<file path="config.mk">
export PLATFORM = asap7
export DESIGN_NAME = ipm2t_hssthp_multi_lpll_rst_ctrl
export DESIGN_NICKNAME = d
export VERILOG_FILES = /design/src/rtl/ipm2t_hssthp_lpll_pkg.sv /design/src/rtl/ipm2t_hssthp_lpll_chan_fsm.sv /design/src/rtl/ipm2t_hssthp_multi_lpll_rst_ctrl.sv
export SDC_FILE = /design/constraint.sdc
export NUM_CORES = 1
export LEC_CHECK = 0
export BUFFER_PORTS_ARGS = -buffer_cell BUFx2_ASAP7_75t_R
export CAP_MARGIN = 20
export CORE_AREA = 1 1 10.6 10.8
export CORNER = TC
export CTS_BUF_LIST = BUFx2_ASAP7_75t_R BUFx4_ASAP7_75t_R BUFx8_ASAP7_75t_R
export DETAILED_ROUTE_END_ITERATION = 10
export DIE_AREA = 0 0 11.6 11.8
export PLACE_DENSITY_LB_ADDON = 0.08
export SYNTH_ARGS = -nofsm -noshare
export SYNTH_HDL_FRONTEND = slang
export SYNTH_SLANG_ARGS = --single-unit
</file>
<file path="constraint.sdc">
# times in ps, capacitances in fF
create_clock -name clk -period 285 [get_ports clk]
set_input_delay 42.75 -clock clk [delete_from_list [all_inputs] [get_ports clk]]
set_output_delay 42.75 -clock clk [all_outputs]
set_load 5 [all_outputs]
</file>
<file path="src/rtl/ipm2t_hssthp_lpll_pkg.sv">
// ----------------------------------------------------------------------------
// ipm2t_hssthp_lpll_pkg
// Shared definitions for the multi-channel LPLL reset sequencer: the channel
// state enumeration and the timing constants derived from the free-running
// clock frequency (in MHz).
// ----------------------------------------------------------------------------
package ipm2t_hssthp_lpll_pkg;

  typedef enum logic [2:0] {
    IDLE      = 3'd0,
    POWERUP   = 3'd1,
    WAIT_LOCK = 3'd2,
    QUAL      = 3'd3,
    DONE      = 3'd4,
    FAIL      = 3'd5
  } lpll_state_e;

  // Powerdown release point, 30 us into POWERUP.
  function automatic int pd_cyc(input int f);
    return 32'sd30 * f;
  endfunction

  // Reset pulse start, floor(30.15 us * f).
  function automatic int rst_on_cyc(input int f);
    return (32'sd3015 * f) / 32'sd100;
  endfunction

  // Reset pulse end and POWERUP exit, floor(38.15 us * f).
  function automatic int rst_off_cyc(input int f);
    return (32'sd3815 * f) / 32'sd100;
  endfunction

  // Lock qualification window, 2 us.
  function automatic int qual_cyc(input int f);
    return 32'sd2 * f;
  endfunction

  // Lock-wait timeout.
  function automatic int tmo_cyc(input int f, input int us);
    return us * f;
  endfunction

  // Counter width large enough for the longest interval timed by one counter.
  function automatic int cntr_w(input int f, input int us);
    int longest;
    longest = (rst_off_cyc(f) > tmo_cyc(f, us)) ? rst_off_cyc(f) : tmo_cyc(f, us);
    return $clog2(longest + 32'sd1);
  endfunction

endpackage

</file>
<file path="src/rtl/ipm2t_hssthp_lpll_chan_fsm.sv">
// ----------------------------------------------------------------------------
// ipm2t_hssthp_lpll_chan_fsm
// One LPLL power-up / reset sequencer channel: lock synchroniser, sequencing
// FSM, shared interval counter and timeout retry counter.
//
// Ports:
//   clk          free-running clock
//   rst          synchronous active-high reset
//   pll_lock_i   raw LPLL lock (asynchronous)
//   rst_req_i    software re-reset pulse for this channel
//   powerdown_o  LPLL powerdown (registered)
//   lpll_rst_o   LPLL reset (registered)
//   done_o       channel locked and qualified (registered)
//   fail_o       sticky, retries exhausted (registered)
// ----------------------------------------------------------------------------
module ipm2t_hssthp_lpll_chan_fsm
  import ipm2t_hssthp_lpll_pkg::*;
#(
  parameter int FREE_CLOCK_FREQ = 100,
  parameter int LOCK_TIMEOUT_US = 100,
  parameter int MAX_RETRY       = 3,
  parameter int LOCK_LOSS_MON   = 1
) (
  input  logic clk,
  input  logic rst,
  input  logic pll_lock_i,
  input  logic rst_req_i,
  output logic powerdown_o,
  output logic lpll_rst_o,
  output logic done_o,
  output logic fail_o
);

  localparam int CW = cntr_w(FREE_CLOCK_FREQ, LOCK_TIMEOUT_US);

  localparam logic [CW-1:0] PD_C      = CW'(pd_cyc(FREE_CLOCK_FREQ));
  localparam logic [CW-1:0] RST_ON_C  = CW'(rst_on_cyc(FREE_CLOCK_FREQ));
  localparam logic [CW-1:0] RST_OFF_C = CW'(rst_off_cyc(FREE_CLOCK_FREQ));
  localparam logic [CW-1:0] QUAL_M1_C = CW'(qual_cyc(FREE_CLOCK_FREQ) - 32'sd1);
  localparam logic [CW-1:0] TMO_M1_C  = CW'(tmo_cyc(FREE_CLOCK_FREQ, LOCK_TIMEOUT_US) - 32'sd1);
  localparam logic [CW-1:0] CNTR_MAX  = {CW{1'b1}};
  localparam logic [2:0]    MAX_R     = 3'(MAX_RETRY);
  localparam logic          LLM_EN    = (LOCK_LOSS_MON != 32'sd0);

  logic [1:0]    lock_sync_q;
  logic          lock_s;
  lpll_state_e   state_q, state_d;
  logic [CW-1:0] cntr_q, cntr_d, cntr_inc_s;
  logic [2:0]    retry_q, retry_d;
  logic          powerdown_q, powerdown_d;
  logic          lpll_rst_q, lpll_rst_d;
  logic          done_q, done_d;
  logic          fail_q, fail_d;

  assign lock_s = lock_sync_q[1];
  // Counter saturates instead of wrapping.
  assign cntr_inc_s = (cntr_q == CNTR_MAX) ? cntr_q : (cntr_q + {{(CW-1){1'b0}}, 1'b1});

  // Two-flop synchroniser for the asynchronous lock input.
  always_ff @(posedge clk) begin
    if (rst) begin
      lock_sync_q <= 2'b00;
    end else begin
      lock_sync_q <= {lock_sync_q[0], pll_lock_i};
    end
  end

  // State, counters and registered outputs.
  always_ff @(posedge clk) begin
    if (rst) begin
      state_q     <= IDLE;
      cntr_q      <= {CW{1'b0}};
      retry_q     <= 3'd0;
      powerdown_q <= 1'b1;
      lpll_rst_q  <= 1'b0;
      done_q      <= 1'b0;
      fail_q      <= 1'b0;
    end else begin
      state_q     <= state_d;
      cntr_q      <= cntr_d;
      retry_q     <= retry_d;
      powerdown_q <= powerdown_d;
      lpll_rst_q  <= lpll_rst_d;
      done_q      <= done_d;
      fail_q      <= fail_d;
    end
  end

  // Next-state, counter and retry logic; the software request overrides all.
  always_comb begin
    state_d = state_q;
    cntr_d  = cntr_q;
    retry_d = retry_q;
    if (rst_req_i) begin
      state_d = IDLE;
      cntr_d  = {CW{1'b0}};
      retry_d = 3'd0;
    end else begin
      case (state_q)
        IDLE: begin
          state_d = POWERUP;
          cntr_d  = {CW{1'b0}};
        end
        POWERUP: begin
          if (cntr_q >= RST_OFF_C) begin
            state_d = WAIT_LOCK;
            cntr_d  = {CW{1'b0}};
          end else begin
            cntr_d = cntr_inc_s;
          end
        end
        WAIT_LOCK: begin
          // Terminal count is checked first so a lock arriving on the same
          // cycle still counts as a timeout.
          if (cntr_q >= TMO_M1_C) begin
            cntr_d = {CW{1'b0}};
            if (retry_q < MAX_R) begin
              retry_d = retry_q + 3'd1;
              state_d = IDLE;
            end else begin
              state_d = FAIL;
            end
          end else if (lock_s) begin
            state_d = QUAL;
            cntr_d  = {CW{1'b0}};
          end else begin
            cntr_d = cntr_inc_s;
          end
        end
        QUAL: begin
          // A drop restarts the lock wait without consuming a retry.
          if (!lock_s) begin
            state_d = WAIT_LOCK;
            cntr_d  = {CW{1'b0}};
          end else if (cntr_q >= QUAL_M1_C) begin
            state_d = DONE;
            retry_d = 3'd0;
          end else begin
            cntr_d = cntr_inc_s;
          end
        end
        DONE: begin
          retry_d = 3'd0;
          if (LLM_EN && !lock_s) begin
            state_d = IDLE;
            cntr_d  = {CW{1'b0}};
          end else begin
            state_d = DONE;
          end
        end
        FAIL: begin
          state_d = FAIL;
        end
        default: begin
          state_d = IDLE;
          cntr_d  = {CW{1'b0}};
          retry_d = 3'd0;
        end
      endcase
    end
  end

  // Output decode from the next state so outputs move together with it;
  // POWERUP edges are timed by the counter value being left.
  always_comb begin
    powerdown_d = 1'b1;
    lpll_rst_d  = 1'b0;
    done_d      = 1'b0;
    fail_d      = 1'b0;
    case (state_d)
      IDLE: begin
        powerdown_d = 1'b1;
      end
      POWERUP: begin
        if (state_q == POWERUP) begin
          powerdown_d = (cntr_q < PD_C);
          lpll_rst_d  = (cntr_q >= RST_ON_C);
        end else begin
          powerdown_d = 1'b1;
          lpll_rst_d  = 1'b0;
        end
      end
      WAIT_LOCK, QUAL: begin
        powerdown_d = 1'b0;
      end
      DONE: begin
        powerdown_d = 1'b0;
        done_d      = 1'b1;
      end
      FAIL: begin
        fail_d = 1'b1;
      end
      default: begin
        powerdown_d = 1'b1;
      end
    endcase
  end

  assign powerdown_o = powerdown_q;
  assign lpll_rst_o  = lpll_rst_q;
  assign done_o      = done_q;
  assign fail_o      = fail_q;

endmodule

</file>
<file path="src/rtl/ipm2t_hssthp_multi_lpll_rst_ctrl.sv">
// ----------------------------------------------------------------------------
// ipm2t_hssthp_multi_lpll_rst_ctrl
// Multi-channel LPLL power-up / reset sequencer for the HSSTHP wrapper. Each
// LPLL has an independent channel sequencer; the top level only registers the
// aggregate done flag.
//
// Ports:
//   clk               free-running clock, FREE_CLOCK_FREQ MHz
//   rst               synchronous active-high reset
//   i_pll_lock        raw LPLL lock per channel (asynchronous)
//   i_pll_rst_req     per-channel software re-reset pulse
//   o_lpll_powerdown  LPLL powerdown per channel
//   o_lpll_rst        LPLL reset per channel
//   o_lpll_done       channel locked and qualified
//   o_lpll_fail       sticky retries-exhausted flag
//   o_all_done        registered AND of o_lpll_done
// ----------------------------------------------------------------------------
module ipm2t_hssthp_multi_lpll_rst_ctrl
  import ipm2t_hssthp_lpll_pkg::*;
#(
  parameter int NUM_PLL         = 2,
  parameter int FREE_CLOCK_FREQ = 100,
  parameter int LOCK_TIMEOUT_US = 100,
  parameter int MAX_RETRY       = 3,
  parameter int LOCK_LOSS_MON   = 1
) (
  input  logic               clk,
  input  logic               rst,
  input  logic [NUM_PLL-1:0] i_pll_lock,
  input  logic [NUM_PLL-1:0] i_pll_rst_req,
  output logic [NUM_PLL-1:0] o_lpll_powerdown,
  output logic [NUM_PLL-1:0] o_lpll_rst,
  output logic [NUM_PLL-1:0] o_lpll_done,
  output logic [NUM_PLL-1:0] o_lpll_fail,
  output logic               o_all_done
);

  logic all_done_q;

  for (genvar k = 0; k < NUM_PLL; k++) begin : g_chan
    ipm2t_hssthp_lpll_chan_fsm #(
      .FREE_CLOCK_FREQ (FREE_CLOCK_FREQ),
      .LOCK_TIMEOUT_US (LOCK_TIMEOUT_US),
      .MAX_RETRY       (MAX_RETRY),
      .LOCK_LOSS_MON   (LOCK_LOSS_MON)
    ) u_chan (
      .clk         (clk),
      .rst         (rst),
      .pll_lock_i  (i_pll_lock[k]),
      .rst_req_i   (i_pll_rst_req[k]),
      .powerdown_o (o_lpll_powerdown[k]),
      .lpll_rst_o  (o_lpll_rst[k]),
      .done_o      (o_lpll_done[k]),
      .fail_o      (o_lpll_fail[k])
    );
  end

  // Aggregate done, one cycle behind the per-channel done flags.
  always_ff @(posedge clk) begin
    if (rst) begin
      all_done_q <= 1'b0;
    end else begin
      all_done_q <= &o_lpll_done;
    end
  end

  assign o_all_done = all_done_q;

endmodule

</file>
<file path="asap7_excerpts/config.mk">
# Some lines of asap7/config.mk
# A value set with ?= is a default, which the design's own settings replace.
export DONT_USE_CELLS          = *x1p*_ASAP7* *xp*_ASAP7*
export DONT_USE_CELLS          += SDF* ICG*
export IO_PLACER_H             ?= M4
export IO_PLACER_V             ?= M5
export PLACE_DENSITY ?= 0.60
export MIN_ROUTING_LAYER       ?= M2
export MIN_CLK_ROUTING_LAYER   ?= M4
export MAX_ROUTING_LAYER       ?= M7
</file>
<file path="asap7_excerpts/tech.lef">
# Some lines of asap7/lef/asap7_tech_1x_201209.lef
LAYER M2
  TYPE ROUTING ;
  DIRECTION HORIZONTAL ;
  WIDTH 0.018 ;
  PITCH 0.045 0.036 ;
END M2
LAYER M3
  TYPE ROUTING ;
  DIRECTION VERTICAL ;
  PITCH 0.036 ;
  WIDTH 0.018 ;
END M3
LAYER M4
  TYPE ROUTING ;
  DIRECTION HORIZONTAL ;
  PITCH 0.048 ;
  WIDTH 0.024 ;
END M4
LAYER M5
  TYPE ROUTING ;
  DIRECTION VERTICAL ;
  PITCH 0.048 ;
  WIDTH 0.024 ;
END M5
LAYER M6
  TYPE ROUTING ;
  DIRECTION HORIZONTAL ;
  PITCH 0.064 ;
  WIDTH 0.032 ;
END M6
LAYER M7
  TYPE ROUTING ;
  DIRECTION VERTICAL ;
  PITCH 0.064 ;
  WIDTH 0.032 ;
  TYPE ROUTING ;
  DIRECTION VERTICAL ;
END M7
# Some lines of asap7/lef/asap7sc7p5t_28_R_1x_220121a.lef
SITE asap7sc7p5t
  CLASS CORE ;
  SIZE 0.054 BY 0.270 ;
END asap7sc7p5t
</file>
<file path="asap7_excerpts/setRC.tcl">
# Some lines of asap7/setRC.tcl
# Resistance in kohm and capacitance in fF, per um of wire. Final timing uses extracted values instead.
set_layer_rc -layer M2 -resistance 4.62311E-02 -capacitance 1.84542E-01
set_layer_rc -layer M3 -resistance 3.63251E-02 -capacitance 1.53955E-01
set_layer_rc -layer M4 -resistance 2.03083E-02 -capacitance 1.89434E-01
set_layer_rc -layer M5 -resistance 1.93005E-02 -capacitance 1.71593E-01
set_layer_rc -layer M6 -resistance 1.18619E-02 -capacitance 1.76146E-01
set_layer_rc -layer M7 -resistance 1.25311E-02 -capacitance 1.47030E-01
set_wire_rc -signal -resistance 3.23151E-02 -capacitance 1.73323E-01
set_wire_rc -clock -resistance 5.13971E-02 -capacitance 1.44549E-01
</file>
<file path="asap7_excerpts/cells.lib">
/* Parts of the Liberty data used for synthesis and timing (excerpt, values as in the source). It
   holds, for a selection of cell families, the type with the most total area after synthesis of run
   1. Some cells of the worst setup path after synthesis of run 1 are included. Some of that path's
   arcs have their delay table, in full. Units and nominal conditions, the same in each file, are
   given once. Everything else is left out. */
/* asap7/lib/NLDM/asap7sc7p5t_OA_RVT_TT_nldm_211120.lib.gz */
library (asap7sc7p5t_OA_RVT_TT_nldm_211120) {
  delay_model : table_lookup;
  capacitive_load_unit (1,ff);
  leakage_power_unit : "1pW";
  time_unit : "1ps";
  voltage_unit : "1V";
  nom_temperature : 25;
  nom_voltage : 0.7;
  operating_conditions (PVT_0P7V_25C) {
    process : 1;
    temperature : 25;
    voltage : 0.7;
  }
  cell (OAI21x1_ASAP7_75t_R) {
    area : 0.11664;
    leakage_power () {
      value : 140.085;
    }
    pin (Y) {
      direction : output;
      function : "(!A1 * !A2) + (!B)";
    }
    pin (A1) {
      direction : input;
      capacitance : 1.1124;
    }
    pin (A2) {
      direction : input;
      capacitance : 0.952497;
    }
    pin (B) {
      direction : input;
      capacitance : 1.25069;
    }
  }
}
/* asap7/lib/NLDM/asap7sc7p5t_SEQ_RVT_TT_nldm_220123.lib */
library (asap7sc7p5t_SEQ_RVT_TT_nldm_220123) {
  lu_table_template (delay_template_7x7) {
    variable_1 : input_net_transition;
    variable_2 : total_output_net_capacitance;
  }
  cell (DFFHQNx1_ASAP7_75t_R) {
    area : 0.2916;
    leakage_power () {
      value : 229.737;
    }
    pin (QN) {
      direction : output;
      function : "IQN";
      timing () {
        related_pin : "CLK";
        timing_sense : non_unate;
        timing_type : rising_edge;
        cell_fall (delay_template_7x7) {
          index_1 ("5, 10, 20, 40, 80, 160, 320");
          index_2 ("0.72, 1.44, 2.88, 5.76, 11.52, 23.04, 46.08");
          values ( \
            "45.3965, 50.6291, 58.9449, 71.3712, 92.0028, 130.155, 205.035", \
            "47.1353, 52.3665, 60.6831, 73.1098, 93.7363, 131.906, 206.78", \
            "50.4067, 55.6394, 63.9543, 76.3841, 97.0178, 135.181, 210.049", \
            "56.0443, 61.2689, 69.5821, 82.014, 102.663, 140.816, 215.688", \
            "63.7522, 69.0054, 77.3232, 89.7627, 110.403, 148.556, 223.446", \
            "74.2208, 79.4393, 87.7537, 100.194, 120.85, 159.017, 233.905", \
            "88.24, 93.4425, 101.744, 114.199, 134.848, 173.039, 247.907" \
          );
        }
      }
    }
    pin (CLK) {
      direction : input;
      capacitance : 0.474736;
    }
    pin (D) {
      direction : input;
      capacitance : 0.558822;
    }
    ff (IQN,IQNN) {
      clocked_on : "CLK";
      next_state : "!D";
    }
  }
}
/* asap7/lib/NLDM/asap7sc7p5t_SIMPLE_RVT_TT_nldm_211120.lib.gz */
library (asap7sc7p5t_SIMPLE_RVT_TT_nldm_211120) {
  lu_table_template (delay_template_7x7_x1) {
    variable_1 : input_net_transition;
    variable_2 : total_output_net_capacitance;
  }
  cell (AND3x2_ASAP7_75t_R) {
    area : 0.10206;
    pin (Y) {
      direction : output;
      function : "(A * B * C)";
      timing () {
        related_pin : "B";
        timing_sense : positive_unate;
        timing_type : combinational;
        cell_rise (delay_template_7x7_x1) {
          index_1 ("5, 10, 20, 40, 80, 160, 320");
          index_2 ("1.44, 2.88, 5.76, 11.52, 23.04, 46.08, 92.16");
          values ( \
            "27.904, 32.1262, 39.1463, 51.4735, 74.7174, 120.482, 211.726", \
            "29.0595, 33.2905, 40.3121, 52.6386, 75.8912, 121.662, 212.906", \
            "31.3807, 35.5937, 42.6091, 54.9426, 78.1903, 123.965, 215.21", \
            "35.785, 40.0174, 47.0362, 59.3252, 82.5819, 128.347, 219.592", \
            "42.7308, 47.1305, 54.3106, 66.9038, 90.23, 136.007, 227.258", \
            "52.5649, 57.1398, 64.5052, 77.1534, 100.608, 146.65, 237.858", \
            "66.2112, 71.3897, 79.162, 92.08, 115.594, 161.449, 252.999" \
          );
        }
      }
    }
    pin (A) {
      direction : input;
      capacitance : 0.590458;
    }
    pin (B) {
      direction : input;
      capacitance : 0.550805;
    }
    pin (C) {
      direction : input;
      capacitance : 0.584114;
    }
  }
  cell (OR3x1_ASAP7_75t_R) {
    area : 0.08748;
    leakage_power () {
      value : 98.7865;
    }
    pin (Y) {
      direction : output;
      function : "(A) + (B) + (C)";
      timing () {
        related_pin : "C";
        timing_sense : positive_unate;
        timing_type : combinational;
        cell_rise (delay_template_7x7_x1) {
          index_1 ("5, 10, 20, 40, 80, 160, 320");
          index_2 ("0.72, 1.44, 2.88, 5.76, 11.52, 23.04, 46.08");
          values ( \
            "14.2553, 17.3658, 23.2396, 34.7111, 57.4736, 102.87, 193.593", \
            "16.0139, 19.159, 25.0419, 36.5235, 59.279, 104.677, 195.392", \
            "19.1532, 22.2542, 28.1275, 39.6234, 62.4006, 107.812, 198.546", \
            "23.645, 26.787, 32.7036, 44.2243, 67.0239, 112.446, 203.179", \
            "29.68, 32.863, 38.6719, 50.3791, 73.158, 118.585, 209.32", \
            "37.4762, 40.8174, 46.7366, 58.2082, 81.0515, 126.735, 217.438", \
            "46.9761, 50.6463, 56.7742, 68.2082, 91.0297, 136.649, 227.424" \
          );
        }
      }
    }
    pin (A) {
      direction : input;
      capacitance : 0.591509;
    }
    pin (B) {
      direction : input;
      capacitance : 0.553062;
    }
    pin (C) {
      direction : input;
      capacitance : 0.553348;
    }
  }
}
</file>
## Use of the excerpt's cells after synthesis of run 1

Instances and area:

| cell type | number | area of all instances (sq um) |
|---|---|---|
| DFFHQNx1 | 53 | 15.455 |
| OAI21x1 | 24 | 2.799 |
| OR3x1 | 32 | 2.799 |
| AND3x2 | 1 | 0.102 |
| other types (35) | 270 | 25.632 |
| all cells | 380 | 46.787 |

## Slew, load and delay along the worst setup path after synthesis of run 1

No wires, ideal clock.

- Path kind: flip-flop to flip-flop
- Launch clock arrival: 0.0 ps

Arc by arc:

| cell type | pins | transitions | input slew (ps) | fanout | output load (fF) | cell delay (ps) |
|---|---|---|---|---|---|---|
| DFFHQNx1 | CLK->QN | rise->fall | 0.0 | 6 | 4.24 | 63.1 |
| OR4x2 | D->Y | fall->fall | 43.5 | 7 | 4.49 | 61.1 |
| OR5x2 | D->Y | fall->fall | 28.2 | 3 | 4.37 | 69.0 |
| NOR3x2 | C->Y | fall->rise | 31.1 | 3 | 2.24 | 19.5 |
| OR3x2 | C->Y | rise->rise | 19.8 | 4 | 2.84 | 24.6 |
| BUFx6f | A->Y | rise->rise | 16.2 | 10 | 7.06 | 21.8 |
| OR3x1 | C->Y | rise->rise | 14.7 | 1 | 0.55 | 16.8 |
| AND3x2 | B->Y | rise->rise | 9.4 | 1 | 0.56 | 26.3 |

- Arrival time: 302.1 ps
- Data required time: 264.8 ps
- Path slack: -37.3 ps

==> metrics.md, run 1 <==
| Metric | Value |
|---|---|
| R2r setup slk | -8 ps |
| PwrDens | 5900 nW/µm² |
| Die area | 137 µm² |
| DRC viols | 0 |
| Final Max Tran Viols | 0 |
| Worst vdd ir | 2770 µV |
| CP max-delay cell | DFFHQNx1 |
| Port Buffer Count | 14 |
| Avg Vias per Cell | 6.73 |
| Core Box Area | 92.9 µm² |
| Critical Path Start Type | register |
| Clock Skew | 6.27 ps |
| RePlAce Congestion | 0.564 |
| Fill cell count | 505 |
| Avg WL per Cell | 1.72 µm |
| Yosys top cell area share | 33.0% |
| Remaining antenna violation count after routing | 0 |
| Hold Crit Start | i_pll_lock[0] |
| Clock tree sinks | 53 |
| CTS Buffer Depth | 2 |
| Crit Reg-Reg Startpoint | g_chan[1].u_chan.cntr_q[0]$_SDFFE_PP0P_ |
| First-pass GRT wire length | 1550 µm |
| Post-synth ARST share | 0% |
| Syn Std Cell Area | 46.8 µm² |
| Clock-pin slew on the worst setup and hold paths | 49 ps |
| Synth warnings | 1 |
| Top post-synthesis cells by count | 53 x DFFHQNx1, 39 x INVx1, 32 x OR3x1 |
| Total GRT Usage | 8.65% |
| Initial core utilization | 50.4% |
| Post-Syn Instances | 380 |
| Failing checks | negative setup slack |
| CP endpoint kind | register |
| Critical Path AT | 337 ps |
| Required time of the critical path | 330 ps |
| GRT overflow | 0 |
| Post-DP HPWL | 696 µm |
| Setup tns final | -89.4 ps |
| Hold Crit Class | in2reg |
| Netlist cell types | 39 |
| Worst-Margin Slew | 73.5 ps |
| Die Y | 11.8 µm |
| Status | finished with violations |
| Slowest stage delay, CP | 66 ps |
| Root buf cell | BUFx2 |
| Fin crit period | 293 ps |
| Critical-path cell list | BUFx3 -> OR4x1 -> AND3x1 -> OR4x1 -> OA211x2 -> OA211x2 -> OAI21x1 |
| Die Wd | 11.6 µm |
| CP startpoint | g_chan[1].u_chan.cntr_q[0]$_SDFFE_PP0P_ |
| I/O pins | 15 |
| Final net count | 487 |
| Total power | 349 µW |
| Synth area leader | DFFHQNx1 |
| Syn_nets | 386 |
| Top FF cell, synth | DFFHQNx1 |
| Initial DRC Count | 98 |
| Vias in the first global route | 3,379 |
| #FFs+latches synth | 53 |
| Maxcap violations | 0 |
| Synth area leaders | DFFHQNx1 33%, OAI21x1 6.0%, OR3x1 6.0%, OA211x2 5.5%, AND2x2 4.1% |
| Via count | 3,729 |
| Clock Latency Late Sink | 61 ps |
| Slew headroom | 77.0% |
| Leakage | 68.5 nW |
| FP Rows | 36 |
| Setup Viol. Count Final | 19 |
| Ant. Diodes | 0 |
| Total routed wirelength | 954 µm |
| 1st-pass router iterations | 3 |
| Ratio of cells with drive above 1 in the final layout | 48.3% |
| WS Path Type | reg2reg |
| Post-route setup slack | -7.60 ps |
| Largest net degree at the start of global routing | 17 |
| Final Cycle Share | 103% |
| Count leader, synth | DFFHQNx1 |
| CTS Buf Count | 5 |
| CP Max Fanout | 3 |
| FMAX | 3420 MHz |
| H-Tree Depth | 2 |
| Syn Area/Cell | 0.123 µm² |
| RSZ-0062 raised after global routing | true |
| Sequential share of the synthesized area | 33.0% |
| Area Growth Syn to Fin | 26.4% |
| Fin. Hold Viols | 0 |
| CTS tree | built |
-- cells in the final DEF, fill, tap and decap left out, drive strengths merged, types with 3 or more instances in the layout --
cell,Yosys,layout
AND2,22,22
AND3,22,22
AND4,9,9
AND5,3,3
AO21,15,15
AOI21,10,11
AOI211,3,3
BUF,25,122
DFFHQN,53,53
INV,39,41
NAND2,13,13
NOR2,15,15
OA21,15,16
OA211,22,22
OAI21,24,24
OR2,17,17
OR3,34,35
OR4,18,18
OR5,4,4
-- critical path, delay by kind of cell, from the launching register on --
family	cells	cell delay, ps
AO/OA/AOI/OAI	3	84
AND/OR/NAND/NOR	3	101
buffers and inverters	1	25
flip-flops	1	66
-- path summary, 6_finish.rpt --
kind	end	cells after the start
worst min-delay path	g_chan[0].u_chan.lock_sync_q[0]$_SDFF_PP0_	3
worst max-delay path	g_chan[1].u_chan.powerdown_o$_SDFF_PP1_	7
worst max register to register	g_chan[1].u_chan.powerdown_o$_SDFF_PP1_	7
worst min register to register	g_chan[0].u_chan.lock_sync_q[1]$_SDFF_PP0_	1
-- state kept, by name (all words and copies together) (netlist names) --
name / flops
g_chan.u_chan.cntr_q: 28
g_chan.u_chan.retry_q: 6
g_chan.u_chan.state_q: 6
g_chan.u_chan.lock_sync_q: 4
g_chan.u_chan.done_o: 2
g_chan.u_chan.fail_o: 2
g_chan.u_chan.lpll_rst_o: 2
g_chan.u_chan.powerdown_o: 2
o_all_done: 1
-- what timing repair did --
item                                   CTS  global route
setup buffers                            7            13
pin swaps                               27            30
gates resized for setup                 10             4
hold buffers                             3             0
gates cloned                             3             0
endpoints found under the hold margin    4             0
setup endpoints to repair               31            37
-- power breakdown --
part           switching, mW  internal (mW)  leakage, nW  total (mW)
Combinational         0.0123         0.0109         56.0      0.0232
Clock                 0.0725         0.0331        0.759       0.106
Sequential           0.00106          0.219         11.7       0.220
Total                 0.0859          0.263         68.5       0.349
-- cell type report --
type	count	area, µm²	area share, %
Sequential cell	53	15.5	26.2
Timing Repair Buffer	116	10.2	17.2
Multi-Input combinational cell	266	29.0	49.0
Clock buffer	6	0.539	0.912
Clock inverter	2	0.160	0.271
Tap cell	72	2.10	3.55
Inverter	39	1.74	2.93
-- cell families after synthesis --
group / Yosys count / synth area share (%)
simple gates: 161 / 32.5
compound gates: 99 / 25.4
buf+inv: 64 / 8.01
flops: 53 / 33.0
xor+xnor: 3 / 1.03
-- through the flow --
| step | utilization [%] | hold slack, ps | instances | area (µm²) | setup WS [ps] |
|---|---|---|---|---|---|
| after floorplan | - | 48.6 | 380 | 47.0 | -30.5 |
| after global placement | 59.2 | 50.3 | 520 | 55.0 | -6.55 |
| after detailed placement | 59.2 | 49.1 | 520 | 55.0 | -6.68 |
| after CTS | 62.3 | 8.35 | 541 | 57.8 | -6.08 |
| after global routing | 63.7 | 6.27 | 554 | 59.2 | -16.2 |
| final | 63.7 | 9.45 | 554 | 59.2 | -7.60 |
-- metal layers --
metal	part of all wire, %	GRT usage [%]	wire, µm	vias up
M7	0	0	0	-
M5	0.94	1.59	9	0
M6	0	0	0	0
M1	-	-	-	1554
M3	47	16.9	453	180
M2	43	22.0	412	1981
M4	8.2	1.66	78	14
Power figures use the tool's default switching activity.
==> run 2: changes to the inputs <==
Clock period 285 ps to 370 ps, I/O delays scaled along.
==> run 2 against run 1 <==
The flow now finishes without violations. Total power down 27%. Global-route usage down 1.1 points. Critical path depth down 1. Critical endpoint is now g_chan[0].u_chan.cntr_q[8]$_SDFFE_PP0P_. Largest power group unchanged. Highest routed layer unchanged.
==> metrics.md, run 2 (synthesis results as in run 1) <==
| Metric | Value |
|---|---|
| Initial core utilization | 50.4% |
| Psw | 59.9 µW |
| Maxcap violations | 0 |
| RePlAce Congestion | 0.550 |
| Setup tns final | 0 ps |
| Fin. Hold Viols | 0 |
| 1st-pass router iterations | 2 |
| Core Box Area | 92.9 µm² |
| Clock Skew | 7.12 ps |
| Clock tree sinks | 53 |
| Total routed wirelength | 812 µm |
| GRT overflow | 0 |
| Avg Vias per Cell | 7.22 |
| Final Cycle Share | 91.3% |
| Worst Reg-to-Reg Cells | 6 |
| Cells on Worst Hold Path | 2 |
| First-pass GRT wire length | 1380 µm |
| Required time of the critical path | 415 ps |
| Post-DP HPWL | 621 µm |
| Max reg flops | 28 |
| Clk pwr share | 28.3% |
| Clock Latency Late Sink | 58 ps |
| Most frequent cells in the layout | 53 x DFFHQNx1, 39 x INVx1, 32 x OR3x1 |
| Logic pwr share | 5.4% |
| Ratio of cells with drive above 1 in the final layout | 31.9% |
| Total GRT Usage | 7.54% |
| M3 wire len | 382 µm |
| Seq pwr share | 66.2% |
| H-Tree Depth | 2 |
| Slew headroom | 71.4% |
| Final Max Tran Viols | 0 |
| Avg WL per Cell | 1.77 µm |
| Critical Path Start Type | register |
| Fin Hold WS | 10.6 ps |
| Critical Path AT | 383 ps |
| Final net count | 391 |
| Port Buffer Count | 14 |
| Int Pwr | 197 µW |
| Die Wd | 11.6 µm |
| Clock-pin slew on the worst setup and hold paths | 45 ps |
| CTS Hold Buffers Added | 0 |
| CTS Buffer Depth | 2 |
| Leading cell type in the layout, fill and taps excluded | DFFHQNx1 |
| Initial DRC Count | 153 |
| Leakage | 47.3 nW |
| Post-cts resize count | 0 |
| WS Path Type | reg2reg |
| R2r setup slk | 32 ps |
| I/O pins | 15 |
| CTS Buf Count | 5 |
| Worst vdd ir | 1710 µV |
| Remaining antenna violation count after routing | 0 |
| Root buf cell | BUFx2 |
| RSZ-0062 raised after global routing | false |
| FMAX | 2960 MHz |
| M4 routed WL | 68 µm |
| CP endpoint kind | register |
| Area Growth Syn to Fin | 5.24% |
| Biggest register | g_chan.u_chan.cntr_q |
| Setup Viol. Count Final | 0 |
| Core Util, Final | 53.0% |
| FP Rows | 36 |
| Ant. Diodes | 0 |
| CP Max Fanout | 14 |
| Largest regs | g_chan.u_chan.cntr_q (28), g_chan.u_chan.retry_q (6), g_chan.u_chan.state_q (6) |
| Die area | 137 µm² |
| Die Y | 11.8 µm |
| DRC viols | 0 |
| # Post-CTS Setup Buffers | 0 |
| Vias in the first global route | 2,930 |
| Hold Crit Class | in2reg |
| CTS tree | built |
| Net Sw Frac | 23.3% |
| Fin crit period | 338 ps |
| PwrDens | 5210 nW/µm² |
| Fill cell count | 505 |
| Largest net degree at the start of global routing | 15 |
| Worst-Margin Slew | 91.5 ps |
| Via count | 3,308 |
| Routed M2 length | 352 µm |
| Status | completed |
run 2: final timing paths:
check,start,endpoint
max,g_chan[0].u_chan.state_q[2]$_SDFF_PP0_,g_chan[0].u_chan.cntr_q[8]$_SDFFE_PP0P_
max reg2reg,g_chan[0].u_chan.state_q[2]$_SDFF_PP0_,g_chan[0].u_chan.cntr_q[8]$_SDFFE_PP0P_
min,i_pll_lock[1],g_chan[1].u_chan.lock_sync_q[0]$_SDFF_PP0_
min reg2reg,g_chan[0].u_chan.lock_sync_q[0]$_SDFF_PP0_,g_chan[0].u_chan.lock_sync_q[1]$_SDFF_PP0_
run 2: critical path, cell delays in order (launching register included):
cell and delay [ps]:
DFFHQNx1 79, INVx1 31, OR3x1 45, OR3x1 47, OR2x2 32, AOI21x1 45
AND3x2 44
run 2: power groups by stage:
stage	combinational (mW)	sequential (mW)	clock (mW)
finish	0.0139	0.170	0.0727
global route	0.0148	0.170	0.0787
CTS	0.0140	0.170	0.0751
detailed placement	0.0139	0.178	0
global placement	0.0140	0.178	0
floorplan	0.0112	0.178	0
run 2: layer usage:
layer / vias up / global-route usage [%] / share of wire [%]
M5: 0 / 1.47 / 0.99
M4: 11 / 1.19 / 8.4
M1: 1358 / - / -
M2: 1758 / 19.3 / 43
M6: 0 / 0 / 0
M7: - / 0 / 0
M3: 181 / 14.7 / 47
run 2: through the flow:
stage	worst slack [ps]	total power, mW	cells	instance area, µm²
after floorplan	47.7	0.189	380	46.8
after global placement	43.6	0.192	450	48.7
after detailed placement	40.5	0.192	450	48.7
after CTS	35.1	0.259	458	49.2
after global routing	20.3	0.263	458	49.2
final	32.4	0.257	458	49.2
run 2: final cells by class:
class,count,area [µm²],share of cell area (%)
Sequential cell,53,15.5,31.4
Clock buffer,8,0.583,1.18
Tap cell,72,2.10,4.26
Multi-Input combinational cell,263,27.6,56.0
Inverter,39,1.71,3.46
Timing Repair Buffer,23,1.81,3.67
==> run 3: changes to the inputs <==
Settings changed: MAX_ROUTING_LAYER from default to M5.
==> run 3 against run 2 <==
Critical endpoint unchanged. Cell count unchanged. First-iteration DRC count decreased by 12%. Non-clock buffer count unchanged. Sequential power about the same.
==> metrics.md, run 3 (synthesis results as in run 1) <==
| Metric | Value |
|---|---|
| Clock Latency Late Sink | 59 ps |
| Logic pwr share | 5.4% |
| Crit-path most repeated cell | OR3x1 |
| RR Endpoint | g_chan[0].u_chan.cntr_q[8]$_SDFFE_PP0P_ |
| Crit Reg-Reg Startpoint | g_chan[0].u_chan.state_q[2]$_SDFF_PP0_ |
| # Post-CTS Setup Buffers | 0 |
| Final Max Tran Viols | 0 |
| I/O pins | 15 |
| Port Buffer Count | 14 |
| Largest net degree at the start of global routing | 15 |
| PwrDens | 5230 nW/µm² |
| Hold EP | g_chan[1].u_chan.lock_sync_q[0]$_SDFF_PP0_ |
| FP Rows | 36 |
| Critical Path AT | 382 ps |
| Initial DRC Count | 135 |
| Int Pwr | 197 µW |
| Total routed wirelength | 815 µm |
| Die Y | 11.8 µm |
| Critical-path cell list | INVx1 -> OR3x1 -> OR3x1 -> OR2x2 -> AOI21x1 -> AND3x2 |
| Core Box Area | 92.9 µm² |
| Biggest register | g_chan.u_chan.cntr_q |
| Clock Skew | 6.32 ps |
| Avg WL per Cell | 1.78 µm |
| Slowest stage delay, CP | 77 ps |
| Total GRT Usage | 10.0% |
| Final net count | 391 |
| Total power | 258 µW |
| Remaining antenna violation count after routing | 0 |
| Maxcap violations | 0 |
| DRC viols | 0 |
| 1st-pass router iterations | 4 |
| Clk pwr share | 28.6% |
| CP max-delay cell | DFFHQNx1 |
| First-pass GRT wire length | 1400 µm |
| Ratio of cells with drive above 1 in the final layout | 31.9% |
| Status | completed |
| Hold Crit Start | i_pll_lock[1] |
| Avg Vias per Cell | 7.02 |
| Fin crit period | 335 ps |
| Critical Path Start Type | register |
| Clock-pin slew on the worst setup and hold paths | 44 ps |
| Leakage | 47.3 nW |
| Worst vdd ir | 1430 µV |
| Max reg flops | 28 |
| RePlAce Congestion | 0.606 |
| CTS Hold Buffers Added | 0 |
| CTS Buffer Depth | 2 |
| Largest regs | g_chan.u_chan.cntr_q (28), g_chan.u_chan.retry_q (6), g_chan.u_chan.state_q (6) |
| Most frequent cells in the layout | 53 x DFFHQNx1, 39 x INVx1, 32 x OR3x1 |
| GRT overflow | 0 |
| Clock tree sinks | 53 |
| Final Cycle Share | 90.4% |
| CP Max Fanout | 14 |
| Area Growth Syn to Fin | 5.24% |
| Post-DP HPWL | 622 µm |
| Post-cts resize count | 0 |
| Via count | 3,216 |
| Die Wd | 11.6 µm |
| DP Area | 48.7 µm² |
| Vias in the first global route | 3,005 |
| Root buf cell | BUFx2 |
| WS Path Type | reg2reg |
| Seq pwr share | 66.0% |
| Required time of the critical path | 417 ps |
| CP endpoint kind | register |
| Initial core utilization | 50.4% |
| Slew headroom | 70.9% |
| Worst-Margin Slew | 93.3 ps |
| Ant. Diodes | 0 |
| Setup Viol. Count Final | 0 |
| CTS Buf Count | 5 |
| Cells on Worst Hold Path | 2 |
| R2r setup slk | 35 ps |
| Final Instance Area | 49.2 µm² |
| Fill cell count | 507 |
| Net Sw Frac | 23.7% |
| Setup tns final | 0 ps |
| Fin Hold WS | 8.43 ps |
| Die area | 137 µm² |
| Hold Crit Class | in2reg |
| Psw | 61.0 µW |
| RSZ-0062 raised after global routing | false |
| Leading cell type in the layout, fill and taps excluded | DFFHQNx1 |
| Worst Reg-to-Reg Cells | 6 |
| FMAX | 2990 MHz |
| H-Tree Depth | 2 |
| CTS tree | built |
| Fin. Hold Viols | 0 |
[run 3: cell counts in the layout (fill, tap and decap cells not counted)]
Identical to the previous run, type by type.
[run 3: stage by stage]
step                setup WS [ps]  cells  util (%)
global route                 23.4    458      53.0
CTS                          37.0    458      53.0
global placement             43.5    450      52.4
finish                       35.5    458      53.0
detailed placement           40.6    450      52.4
floorplan                    47.7    380         -
[run 3: how the worst max path moves through the flow]
stage | to | cells past startpoint | from
detailed placement | g_chan[0].u_chan.cntr_q[8]$_SDFFE_PP0P_ | 6 | g_chan[0].u_chan.state_q[2]$_SDFF_PP0_
finish | g_chan[0].u_chan.cntr_q[8]$_SDFFE_PP0P_ | 6 | g_chan[0].u_chan.state_q[2]$_SDFF_PP0_
CTS | g_chan[0].u_chan.cntr_q[8]$_SDFFE_PP0P_ | 6 | g_chan[0].u_chan.state_q[2]$_SDFF_PP0_
global route | g_chan[0].u_chan.cntr_q[8]$_SDFFE_PP0P_ | 6 | g_chan[0].u_chan.state_q[2]$_SDFF_PP0_
global placement | g_chan[0].u_chan.cntr_q[8]$_SDFFE_PP0P_ | 6 | g_chan[0].u_chan.cntr_q[2]$_SDFFE_PP0P_
floorplan | g_chan[0].u_chan.cntr_q[8]$_SDFFE_PP0P_ | 7 | g_chan[0].u_chan.cntr_q[3]$_SDFFE_PP0P_
[run 3: worst max-delay path, delay by kind of cell, from the launching register on]
kind,cells,cell delay [ps]
AO/OA/AOI/OAI,1,44
AND/OR/NAND/NOR,4,169
buffers and inverters,1,30
flip-flops,1,77
[run 3: power groups by stage]
stage          Sequential [mW]  Clock [mW]  Combinational (mW)
2_1_floorplan            0.178           0              0.0112
3_3_place_gp             0.178           0              0.0140
3_5_place_dp             0.178           0              0.0140
4_1_cts                  0.170      0.0761              0.0140
5_1_grt                  0.170      0.0810              0.0148
6_report                 0.170      0.0738              0.0140
[run 3: layer usage]
metal,track usage [%],vias up,routed length (µm)
M5,1.53,0,10
M6,-,0,0
M7,-,-,0
M1,-,1358,-
M3,14.9,112,382
M2,19.3,1733,369
M4,1.72,13,52
[run 3: final cells by class]
class	count	area [µm²]	area share, %
Clock buffer	8	0.583	1.18
Inverter	39	1.71	3.46
Multi-Input combinational cell	263	27.6	56.0
Sequential cell	53	15.5	31.4
Tap cell	72	2.10	4.26
Timing Repair Buffer	23	1.81	3.67
